$ cat src/rtl/rotl_seq_8bit_if.sv
// Handshake bundle for rotl_seq_8bit: operand/amount in, rotated result out.
// master = producer/consumer side, slave = the rotate engine.
interface rotl_seq_8bit_if;
    logic       in_valid;
    logic       in_ready;
    logic [7:0] a;
    logic [2:0] amt;
    logic       out_valid;
    logic       out_ready;
    logic [7:0] y;
    logic       busy;

    modport master (
        output in_valid, a, amt, out_ready,
        input  in_ready, out_valid, y, busy
    );

    modport slave (
        input  in_valid, a, amt, out_ready,
        output in_ready, out_valid, y, busy
    );
endinterface

$ cat src/rtl/rotl_seq_8bit.sv
// Sequential 8-bit rotate-left engine: one bit per clock, valid/ready on both sides.
// Define ROTL_FAST_EN to load the fully rotated operand on the accept edge instead.
module rotl_seq_8bit #(
    parameter int WIDTH = 8
) (
    input  logic            clk,
    input  logic            rst,
    rotl_seq_8bit_if.slave  bus
);
    localparam logic [1:0] S_IDLE  = 2'd0;
    localparam logic [1:0] S_SHIFT = 2'd1;
    localparam logic [1:0] S_DONE  = 2'd2;

    logic [1:0]       state;
    logic [WIDTH-1:0] y_r;

`ifdef ROTL_FAST_EN
    // Single-step rotate: upper half of the doubled operand shifted left.
    function automatic logic [WIDTH-1:0] rotl(input logic [WIDTH-1:0] v,
                                              input logic [2:0]       k);
        logic [2*WIDTH-1:0] d;
        d = {v, v} << k;
        return d[2*WIDTH-1:WIDTH];
    endfunction

    always_ff @(posedge clk) begin
        if (rst) begin
            state <= S_IDLE;
            y_r   <= '0;
        end else begin
            case (state)
                S_IDLE: begin
                    if (bus.in_valid) begin
                        y_r   <= rotl(bus.a, bus.amt);
                        state <= S_DONE;
                    end
                end
                S_DONE: begin
                    if (bus.out_ready) state <= S_IDLE;
                end
                default: state <= S_IDLE;
            endcase
        end
    end
`else
    logic [2:0] cnt;

    // cnt holds the remaining steps; the cnt==0 cycle spends one edge moving to DONE.
    always_ff @(posedge clk) begin
        if (rst) begin
            state <= S_IDLE;
            y_r   <= '0;
            cnt   <= '0;
        end else begin
            case (state)
                S_IDLE: begin
                    if (bus.in_valid) begin
                        y_r   <= bus.a;
                        cnt   <= bus.amt;
                        state <= S_SHIFT;
                    end
                end
                S_SHIFT: begin
                    if (cnt == 3'd0) begin
                        state <= S_DONE;
                    end else begin
                        y_r <= {y_r[WIDTH-2:0], y_r[WIDTH-1]};
                        cnt <= cnt - 3'd1;
                    end
                end
                S_DONE: begin
                    if (bus.out_ready) state <= S_IDLE;
                end
                default: state <= S_IDLE;
            endcase
        end
    end
`endif

    assign bus.in_ready  = (state == S_IDLE);
    assign bus.out_valid = (state == S_DONE);
    assign bus.busy      = (state != S_IDLE);
    assign bus.y         = y_r;
endmodule

$ cat src/flat_wrapper.sv
// flat-port wrapper written by rule: the top's interface ports become plain ports
module rotl_seq_8bit_flat 
#(
    parameter int WIDTH = 8
)
  (clk, rst, bus_in_valid, bus_a, bus_amt, bus_out_ready, bus_in_ready, bus_out_valid, bus_y, bus_busy);
  rotl_seq_8bit_if bus_i ();
  input  logic clk;
  input  logic rst;
  input wire logic [$bits(bus_i.in_valid)-1:0] bus_in_valid;
  input wire logic [$bits(bus_i.a)-1:0] bus_a;
  input wire logic [$bits(bus_i.amt)-1:0] bus_amt;
  input wire logic [$bits(bus_i.out_ready)-1:0] bus_out_ready;
  output wire logic [$bits(bus_i.in_ready)-1:0] bus_in_ready;
  output wire logic [$bits(bus_i.out_valid)-1:0] bus_out_valid;
  output wire logic [$bits(bus_i.y)-1:0] bus_y;
  output wire logic [$bits(bus_i.busy)-1:0] bus_busy;
  assign bus_i.in_valid = bus_in_valid;
  assign bus_i.a = bus_a;
  assign bus_i.amt = bus_amt;
  assign bus_i.out_ready = bus_out_ready;
  assign bus_in_ready = bus_i.in_ready;
  assign bus_out_valid = bus_i.out_valid;
  assign bus_y = bus_i.y;
  assign bus_busy = bus_i.busy;
  rotl_seq_8bit #(.WIDTH(WIDTH)) u_core (.clk(clk), .rst(rst), .bus(bus_i));
endmodule
$ cat config.mk
export PLATFORM = asap7
export DESIGN_NAME = rotl_seq_8bit_flat
export DESIGN_NICKNAME = d
export VERILOG_FILES = /design/src/rtl/rotl_seq_8bit_if.sv /design/src/rtl/rotl_seq_8bit.sv /design/src/flat_wrapper.sv
export SDC_FILE = /design/constraint.sdc
export NUM_CORES = 1
export LEC_CHECK = 0
export ABC_CLOCK_PERIOD_IN_PS = 290
export BUFFER_PORTS_ARGS = -buffer_cell BUFx2_ASAP7_75t_R
export CORE_AREA = 3 3 7.9 8.1
export CORNER = TC
export CTS_BUF_LIST = BUFx16f_ASAP7_75t_R
export DETAILED_ROUTE_END_ITERATION = 8
export DIE_AREA = 0 0 10.9 11.1
export GPL_TIMING_DRIVEN = 0
export PLACE_DENSITY = 0.75
export SETUP_SLACK_MARGIN = 30.0
export SLEW_MARGIN = 20
export SYNTH_ARGS = -nofsm -noshare
export SYNTH_HDL_FRONTEND = slang
export SYNTH_SLANG_ARGS = --single-unit
$ cat constraint.sdc
# times in ps, capacitances in fF
create_clock -name clk -period 290 [get_ports clk]
set_clock_uncertainty 10 [all_clocks]
set_input_delay 29 -clock clk [delete_from_list [all_inputs] [get_ports clk]]
set_output_delay 29 -clock clk [all_outputs]
set_load 5 [all_outputs]
# Yosys cells after proc, flatten, opt, wreduce, memory -nomap -nowiden

Cells that the tools add are included.

Bits of input ports: 15
Flip-flop bits (word level): 13
Word-level logic and storage cells: 26

Muxes and demuxes: 10
Reduce and logical (&&, ||, !) cells: 6
Add/subtract/negate cells: 1
Equal/unequal tests: 6

Operators with widths:

| cell                  | number |
|---|---|
| $mux W8               | 2 |
| $pmux W8 S2           | 1 |
| $mux W2               | 3 |
| $mux W3               | 2 |
| $ne A2 B2 Y1 const B  | 3 |
| $pmux W2 S3           | 1 |
| $pmux W3 S2           | 1 |
| $reduce_and A3 Y1     | 2 |
| $reduce_bool A2 Y1    | 2 |
| $logic_not A3 Y1      | 1 |
| $sub A3 B1 Y3 const B | 1 |
| $eq A2 B1 Y1 const B  | 1 |
| $eq A2 B2 Y1 const B  | 1 |
| $logic_not A2 Y1      | 1 |
| $ne A2 B1 Y1 const B  | 1 |

# Logic depth before layout (Yosys ltp)

Gate-level depths: netlist of run 1.

Depth after elaboration: 3
Gate-level depth with buffers: 5
Depth with buffers taken out: 4

# Worst setup path after synthesis of run 1

No wires, ideal clock.

Path type: reg2reg
Start: register u_core.state[0]
End: register u_core.cnt[1]
Data required time: 259.7 ps
Library setup time: 20.3 ps
Cell stages (with the launch flop): 6
Path slack: 69.5 ps
Buffers on the path: 1
Data arrival time: 190.1 ps
Path through: DFFHQNx1 > INVx5 > AND4x2 > BUFx6f > OR3x1 > AO32x2

Word-level cells in the longest chain between the ends: 3
Elaborated cells between the ends (all ways): 7
Those cells by class: eq/ne (3); mux (1); reduce/logical (3)

RTL lines:

| item                                                                       | line                | RTL |
|---|---|---|
| from (decl)                                                                | rotl_seq_8bit.sv:14 | `logic [1:0] state;` |
| from (signal assigned)                                                     | rotl_seq_8bit.sv:51 | `state <= S_IDLE;` |
| from (signal assigned)                                                     | rotl_seq_8bit.sv:60 | `state <= S_SHIFT;` |
| from (signal assigned)                                                     | rotl_seq_8bit.sv:65 | `state <= S_DONE;` |
| $eq A2 B1 Y1 / $logic_not A2 Y1 (equally long branches)                    | rotl_seq_8bit.sv:55 | `case (state)` |
| $ne A2 B2 Y1 (no source line) / $reduce_bool A2 Y1 (equally long branches) | --                  |  |
| $reduce_and A3 Y1 (no source line)                                         | --                  |  |
| to (signal assigned)                                                       | rotl_seq_8bit.sv:59 | `cnt <= bus.amt;` |
| to (signal assigned)                                                       | rotl_seq_8bit.sv:68 | `cnt <= cnt - 3'd1;` |
| to (decl)                                                                  | rotl_seq_8bit.sv:46 | `logic [2:0] cnt;` |

Several ways; a longest one is shown, not always the timed one.
A chain may end at the register's enable or synchronous reset.

# Worst setup path after layout of run 1

Start: register u_core.state[0]
End: output port bus_out_valid

Word-level cells in the longest chain between the ends: 1

RTL lines:

| item         | line                | RTL |
|---|---|---|
| $eq A2 B2 Y1 | rotl_seq_8bit.sv:81 | `assign bus.out_valid = (state == S_DONE);` |
| to (decl)    | flat_wrapper.sv:15  | `output wire logic [$bits(bus_i.out_valid)-1:0] bus_out_valid;` |

Every way passes these cells.

==> results of run 1 <==
==> through the flow <==
| stage | utilization, % | area (µm²) |
|---|---|---|
| final | 66.0 | 15.6 |
| after global routing | 66.0 | 15.6 |
| after CTS | 66.0 | 15.6 |
| after detailed placement | 61.8 | 14.6 |
| after global placement | 61.8 | 14.6 |
| after floorplan | - | 11.7 |
==> critical path: cells and delay by family (launching register included) <==
family	cells	cell delay, ps
buffers and inverters	3	82
flip-flops	1	70
AND/OR/NAND/NOR	1	15
==> routing by layer <==
layer | part of all wire, % | track usage (%) | routed length (µm) | up-vias
M7 | 0 | 0 | 0 | -
M6 | 0 | 0 | 0 | 0
M5 | 8.9 | 1.97 | 25 | 0
M4 | 18 | 2.76 | 52 | 19
M3 | 41 | 4.58 | 117 | 66
M2 | 30 | 5.63 | 86 | 470
M1 | - | - | - | 370
==> layout make-up <==
type	instances	area, µm²	share of cell area (%)
Multi-Input combinational cell	56	6.42	41.1
Sequential cell	13	3.79	24.3
Timing Repair Buffer	25	1.82	11.7
Tap cell	36	1.05	6.73
Clock buffer	3	0.962	6.17
Buffer	8	0.875	5.61
Inverter	13	0.642	4.11
Clock inverter	1	0.0437	0.280
==> cell usage after synthesis <==
cell      number
AOI211x1       8
BUFx3          2
INVx1         11
AOI221x1       1
OR3x2          1
AND4x2         2
NOR2x1         3
OAI21x1        1
BUFx4f         1
OR3x1          2
AO32x2         1
OA21x2        10
NAND2x2        1
AND3x1        11
DFFHQNx1      13
AOI21x1       12
INVx2          1
NAND2x1        2
AO21x1         1
INVx5          1
BUFx6f         3
BUFx2          2
==> placed cells by master, fill, tap and decap left out, drive strengths merged <==
| master | instances |
|---|---|
| AOI21 | 12 |
| INV | 14 |
| AND4 | 2 |
| AND3 | 11 |
| BUF | 36 |
| OR3 | 3 |
| AO32 | 1 |
| DFFHQN | 13 |
| NOR2 | 3 |
| OA21 | 10 |
| OAI21 | 1 |
| AO21 | 1 |
| AOI211 | 8 |
| AOI221 | 1 |
| NAND2 | 3 |
==> registers in the layout (all words and copies together) (netlist names) <==
name / count
u_core.bus.y: 8
u_core.cnt: 3
u_core.state: 2
==> logic make-up (layout without fill, tap and decap cells) <==
family	after synthesis	count (layout)	synth area share, %
AOI/OAI and AO/OA	34	34	37.2
and+or+nand+nor	22	22	17.5
buffers and inverters	21	50	12.9
DFF	13	13	32.3
==> worst max-delay path by stage <==
stage	endpoint	depth (start not counted)
floorplan	u_core.cnt[1]	5
global placement	u_core.cnt[1]	5
detailed placement	u_core.cnt[1]	5
CTS	bus_out_valid	4
global route	bus_out_valid	4
finish	bus_out_valid	4
==> power groups by stage <==
stage | Sequential (mW) | Clock [mW] | Combinational (mW)
2_1_floorplan | 0.0773 | 0 | 0.0847
3_3_place_gp | 0.0781 | 0 | 0.105
3_5_place_dp | 0.0781 | 0 | 0.106
4_1_cts | 0.0770 | 0.0977 | 0.106
5_1_grt | 0.0776 | 0.0995 | 0.111
6_report | 0.0770 | 0.0967 | 0.105
==> impl_metrics.ini, run 1 <==
[status]
status = completed

[layout]
nNetsFinal = 135
fin_cells = 155
n_antenna_cell = 0
final.fill_count = 123
drive_above_1_share_pct = 44.5
area_growth_syn_to_layout_pct = 33.1

[route]
num_vias = 925
drtPass1Iterations = 4
vias_per_cell = 5.97
ant_nets = 0
first_iter_violations = 27
drc_errors = 0
wl_um = 282
wl_per_cell_um = 1.82

[sta]
fin_crit_sh_pct = 84.5
worst_slack_ps = 44.9
setup_tns_ps = 0
max_slew_margin_pct = 81.8
drv_slew = 0
hold_viol_final = 0
worst_pin_slew_ps = 58.3
min_period_ps = 245
rsz0062_at_grt = no
finalSetupViolations = 0
max_clock_freq_mhz = 4080
holdWs_ps = 12.8

[synth]
synth_top_cell_area_share_pct = 32.3
synthCells = 90
synth-seq-cells = 13
yosysWarnings = 1
synthTopCellsByArea = DFFHQNx1, AOI211x1, AOI21x1, OA21x2, AND3x1
ys_seq_area_share_pct = 32.3
ys_types = 22
syn_area_per_cell_um2 = 0.130
synth_top_area_cell = DFFHQNx1
syn-num-nets = 105
netlist_area_um2 = 11.7

[worst_setup_path]
crit_fanout = 10
end_kind = output pin
critPathKind = flip-flop to output pin
startpoint = u_core.state[0]
path_cells = INVx5, BUFx3, NOR2x1, BUFx2
rr_worst_depth = 5
start_kind = flip-flop
r2r-end = u_core.cnt[1]
cp.required_ps = 251
r2r_slack_ps = 67
cpPeakStageDelay_ps = 70
crit_path_top_delay_cell = DFFHQNx1
r2r_start = u_core.state[0]
cp_data_arrival_time_ps = 206

[cts]
htreeDepth = 1
hold_buffers = 0
cts_tree = built
cts_made_buffers = 3
cts_buffer_depth = 2
clkLatencyLatePin_ps = 36
path_clk_slew_ps = 9
cts-root-buf = BUFx16f
cts-resized-gates = 0
post-cts-setup-buffers = 0
clock_sinks = 13

[placement]
dp.cells = 151
dp_hpwl_um = 221
pre_cts_ws_ps = 61.5
place_congestion = 0.480
port-buffer-count = 25

[floorplan]
io_pins = 26
design.core.area_um2 = 23.6
rows = 18
fp.dieW_um = 10.9
dieArea_um2 = 121
start_util_pct = 49.6
fp.dieH_um = 11.1

[pwr]
clkPwrFrac_pct = 34.7
power_mw = 0.279
internal_power_mw = 0.187
p_sw_mw = 0.0919
p_leak_nw = 13.1
combPwrFrac_pct = 37.7
cellPowerDensity_nw_per_um2 = 17900
swShare_pct = 33.0
pwr-share-seq_pct = 27.6
worst_ir_drop_vdd_uv = 9040

[min_path]
holdCritStartpoint = bus_a[5]
hold_depth = 3
whs_endpoint = u_core.bus.y[5]
worst_hold_path_type = input pin to flip-flop

[grt]
grt_pass1_wl_um = 454
grt_max_degree = 11
grt-ovfl-total = 0
grt_usage_pct = 2.98
grt_pass1_vias = 928

[flow_run]
maxCapViolations = 0
Note: power is estimated with default switching activity, not from simulation.
==> run 2: changes to the inputs <==
Settings changed: ABC_CLOCK_PERIOD_IN_PS 290 to 200, CORE_AREA 3 3 7.9 8.1 to 3 3 8.2 8.4, DIE_AREA 0 0 10.9 11.1 to 0 0 11.2 11.4, PLACE_DENSITY 0.75 to 0.71.
Clock period 290 ps to 200 ps, I/O delays scaled along.
==> impl_metrics.ini, run 2 (synthesis gave the netlist of run 1 again) <==
[status]
status = finished with violations
violations = negative setup slack

[grt]
grt_max_degree = 11
grt_usage_pct = 2.83
grt_pass1_vias = 956
grt_pass1_wl_um = 455
grt-ovfl-total = 0

[worst_setup_path]
cpPeakStageDelay_ps = 69
rr_worst_depth = 5
end_kind = flip-flop
crit_path_top_delay_cell = DFFHQNx2
r2r-end = u_core.cnt[1]
r2r_start = u_core.state[0]
path_cells = INVx5, AND4x2, BUFx6f, OR3x1, AO32x2
critPathKind = flip-flop to flip-flop
r2r_slack_ps = -14
cp_num_buf_inv = 2
start_kind = flip-flop
crit_fanout = 5
path_delay_family = flip-flops
cp_data_arrival_time_ps = 226
cp.required_ps = 212

[pwr]
cellPowerDensity_nw_per_um2 = 25500
combPwrFrac_pct = 40.3
power_mw = 0.423
p_sw_mw = 0.138
pwr-share-seq_pct = 26.5
clkPwrFrac_pct = 33.3
swShare_pct = 32.6
p_leak_nw = 14.8
internal_power_mw = 0.285
worst_ir_drop_vdd_uv = 13100

[cts]
clkLatencyLatePin_ps = 36
cts_buffer_depth = 2
htreeDepth = 1
cts_made_buffers = 3
cts_tree = built
clock_sinks = 13
cts-root-buf = BUFx16f
path_clk_slew_ps = 9

[min_path]
whs_endpoint = u_core.bus.y[6]
worst_hold_path_type = input pin to flip-flop
holdCritStartpoint = bus_a[6]
hold_depth = 3

[layout]
layout.cells.most_common_list = BUFx2, AOI21x1, DFFHQNx1
n_antenna_cell = 0
final.fill_count = 145
fin_cells = 162
final_common_cell = BUFx2
area_growth_syn_to_layout_pct = 41.5
largest_register_ffs = 8
drive_above_1_share_pct = 50.0
post-route-util_pct = 63.0
nNetsFinal = 140

[flow_run]
maxCapViolations = 0

[sta]
max_slew_margin_pct = 81.6
finalSetupViolations = 13
rsz0062_at_grt = yes
max_clock_freq_mhz = 4670
worst_slack_ps = -14.1
setup_tns_ps = -154
worst_pin_slew_ps = 58.8
hold_viol_final = 0
min_period_ps = 214
fin_crit_sh_pct = 107
drv_slew = 0

[floorplan]
fp.dieW_um = 11.2
dieArea_um2 = 128
start_util_pct = 44.5
fp.dieH_um = 11.4
io_pins = 26
design.core.area_um2 = 26.3
rows = 19

[placement]
place_congestion = 0.477
dp.cells = 153
port-buffer-count = 25
dp_hpwl_um = 225

[route]
first_iter_violations = 1
wl_m3_um = 117
drtPass1Iterations = 2
wl_per_cell_um = 1.78
num_vias = 943
wl_um = 289
ant_nets = 0
wl_m2_um = 105
drc_errors = 0
vias_per_cell = 5.82
m4_length_um = 39
==> run 2: cell type report <==
type                       instances  area, µm²  area share, %
timing repair buffer              30       2.48           14.9
tap                               38       1.11           6.68
inverter                          13      0.642           3.87
clock inverter                     1     0.0583          0.351
clock buffer                       3      0.962           5.80
multi-input combinational         56       6.53           39.4
sequential                        13       3.81           22.9
buffer                             8       1.01           6.06
==> run 2: per-stage QoR <==
step	hold WS [ps]	setup WS, ps	cell area, µm²
3_3_place_gp	42.6	-28.7	14.7
6_report	4.31	-14.1	16.6
5_1_grt	5.45	-20.9	16.6
4_1_cts	4.39	-13.7	16.6
3_5_place_dp	42.9	-30.0	14.7
2_1_floorplan	22.1	-20.5	11.8
==> run 2: per-layer routing <==
metal | track usage (%) | vias up | share of wire (%)
M2 | 5.56 | 510 | 36
M5 | 1.90 | 0 | 9.0
M6 | 0 | 0 | 0
M3 | 4.30 | 37 | 40
M1 | - | 380 | -
M4 | 2.45 | 16 | 13
M7 | 0 | - | 0
==> run 2: worst register-to-register path: cells and delay by family, from the launching register on <==
family / cells / stage delay (ps)
compound gates: 1 / 26
flops: 1 / 69
buf+inv: 2 / 38
simple gates: 2 / 57
==> run 2: what timing repair did <==
item,4_1_cts,5_1_grt
endpoints found under the setup margin,16,17
gates resized for setup,14,1
hold buffers,0,0
cloned,1,0
pin swaps,5,0
setup buffers,4,0
==> run 2: worst max path at each step <==
stage                          from         endpoint  slack (ps)  depth (start not counted)
floorplan           u_core.state[0]    u_core.cnt[1]         -20                          5
global placement    u_core.state[0]    u_core.cnt[1]         -29                          5
detailed placement  u_core.state[0]    u_core.cnt[1]         -30                          5
CTS                 u_core.state[0]    u_core.cnt[1]         -14                          5
global route        u_core.state[0]  u_core.bus.y[5]         -21                          5
finish              u_core.state[0]    u_core.cnt[1]         -14                          5
==> run 2: power groups by stage <==
stage | sequential [mW] | clock [mW] | combinational [mW]
global route | 0.113 | 0.146 | 0.179
detailed placement | 0.113 | 0 | 0.154
CTS | 0.112 | 0.142 | 0.172
global placement | 0.113 | 0 | 0.154
floorplan | 0.112 | 0 | 0.124
finish | 0.112 | 0.141 | 0.170
==> run 3: changes to the inputs <==
Settings changed: PLACE_DENSITY 0.71 to not set, PLACE_DENSITY_LB_ADDON set to 0.12.
==> impl_metrics.ini, run 3 (synthesis gave the netlist of run 1 again) <==
[status]
status = finished with violations
violations = negative setup slack

[route]
wl_m2_um = 102
wl_per_cell_um = 1.80
ant_nets = 0
wl_um = 291
vias_per_cell = 5.65
drtPass1Iterations = 4
m4_length_um = 34
num_vias = 916
drc_errors = 0
wl_m3_um = 132
first_iter_violations = 15

[placement]
dp.cells = 153
port-buffer-count = 25
pre_cts_ws_ps = -29.4
place_congestion = 0.466
place_area_um2 = 14.7
dp_hpwl_um = 223

[layout]
fin_area_um2 = 16.4
drive_above_1_share_pct = 49.2
n_antenna_cell = 0
layout.cells.most_common_list = BUFx2, INVx1, AOI21x1, DFFHQNx1, AND3x1
largest_register_ffs = 8
final_common_cell = BUFx2
seq_area_um2 = 3.81
fin_cells = 162
multiInputGateArea_um2 = 6.53
post-route-util_pct = 62.5
final.fill_count = 161
nNetsFinal = 140
area_growth_syn_to_layout_pct = 40.3

[sta]
drv_slew = 0
max_clock_freq_mhz = 4710
min_period_ps = 212
holdWs_ps = 5.09
hold_viol_final = 0
fin_crit_sh_pct = 106
max_slew_margin_pct = 81.6
finalSetupViolations = 13
worst_pin_slew_ps = 58.7
setup_tns_ps = -128
rsz0062_at_grt = yes
worst_slack_ps = -12.1

[pwr]
worst_ir_drop_vdd_uv = 13000
clkPwrFrac_pct = 33.3
p_sw_mw = 0.136
p_leak_nw = 14.5
pwr-share-seq_pct = 26.7
swShare_pct = 32.6
combPwrFrac_pct = 40.0
power_mw = 0.417
internal_power_mw = 0.281
cellPowerDensity_nw_per_um2 = 25400

[floorplan]
start_util_pct = 44.5
dieArea_um2 = 128
design.core.area_um2 = 26.3
io_pins = 26
fp.dieW_um = 11.2
rows = 19
fp.dieH_um = 11.4

[flow_run]
maxCapViolations = 0

[grt]
grt_pass1_wl_um = 462
grt_pass1_vias = 930
grt-ovfl-total = 0
grt_max_degree = 11
grt_usage_pct = 2.82

[min_path]
worst_hold_path_type = input pin to flip-flop

[worst_setup_path]
end_kind = flip-flop
start_kind = flip-flop
path_delay_family = flip-flops
critPathKind = flip-flop to flip-flop
crit_path_top_delay_cell = DFFHQNx2
cpPeakStageDelay_ps = 68
cp.required_ps = 212
path_cells = INVx5, AND4x2, BUFx6f, OR3x1, AO32x2
cp_num_buf_inv = 2
crit_fanout = 5
cp_data_arrival_time_ps = 225

[cts]
htreeDepth = 1
clkLatencyLatePin_ps = 35
cts_tree = built
cts_made_buffers = 3
path_clk_slew_ps = 8
cts_buffer_depth = 2
clock_sinks = 13
cts-root-buf = BUFx16f
run 3: cell types whose count changed in the layout (fill, tap and decap cells not counted):
cell    before  now
BUFx2       23   24
INVx2        2    1
BUFx4f       1    3
INVx1       11   12
BUFx6f       8    5
run 3: timing repair:
| action | in CTS | in global routing |
|---|---|---|
| cloned | 1 | 0 |
| hold endpoints to repair | 0 | 0 |
| hold buffers | 0 | 0 |
| pin swaps | 3 | 0 |
| resized for setup | 11 | 0 |
| setup endpoints to repair | 16 | 16 |
| setup buffers | 4 | 0 |
run 3: worst register-to-register path: stages (launching register included):
cell and delay, ps:
DFFHQNx2 68, INVx5 16, AND4x2 42, BUFx6f 22
OR3x1 16, AO32x2 27
run 3: layer usage:
layer,up-vias,track usage [%],share of wire [%]
M7,-,0,0
M6,0,0,0
M5,0,1.60,7.6
M4,21,2.20,12
M3,41,5.03,45
M2,474,5.14,35
M1,380,-,-
run 3: path summary, 6_finish.rpt:
check | slack, ps | cells past startpoint | from | to
worst max register to register | -12 | 5 | u_core.state[0] | u_core.cnt[1]
worst max-delay path | -12 | 5 | u_core.state[0] | u_core.cnt[1]
worst min register to register | 58 | 2 | u_core.bus.y[3] | u_core.bus.y[3]
worst min-delay path | 5 | 3 | bus_a[0] | u_core.bus.y[0]
run 3: power by group through the flow:
stage | combinational, mW | clock, mW | sequential [mW]
final | 0.167 | 0.139 | 0.111
after global routing | 0.175 | 0.143 | 0.112
after CTS | 0.169 | 0.140 | 0.111
after detailed placement | 0.154 | 0 | 0.113
after global placement | 0.154 | 0 | 0.113
after floorplan | 0.124 | 0 | 0.112
run 3: cell type report:
| cell class | count | share of cell area, % |
|---|---|---|
| plain buffers | 8 | 6.29 |
| clock buffers | 3 | 5.85 |
| clock inverters | 1 | 0.266 |
| inverters | 13 | 3.90 |
| multi-input cells | 56 | 39.7 |
| flip-flops and latches | 13 | 23.1 |
| well taps | 38 | 6.74 |
| repair buffers | 30 | 14.1 |
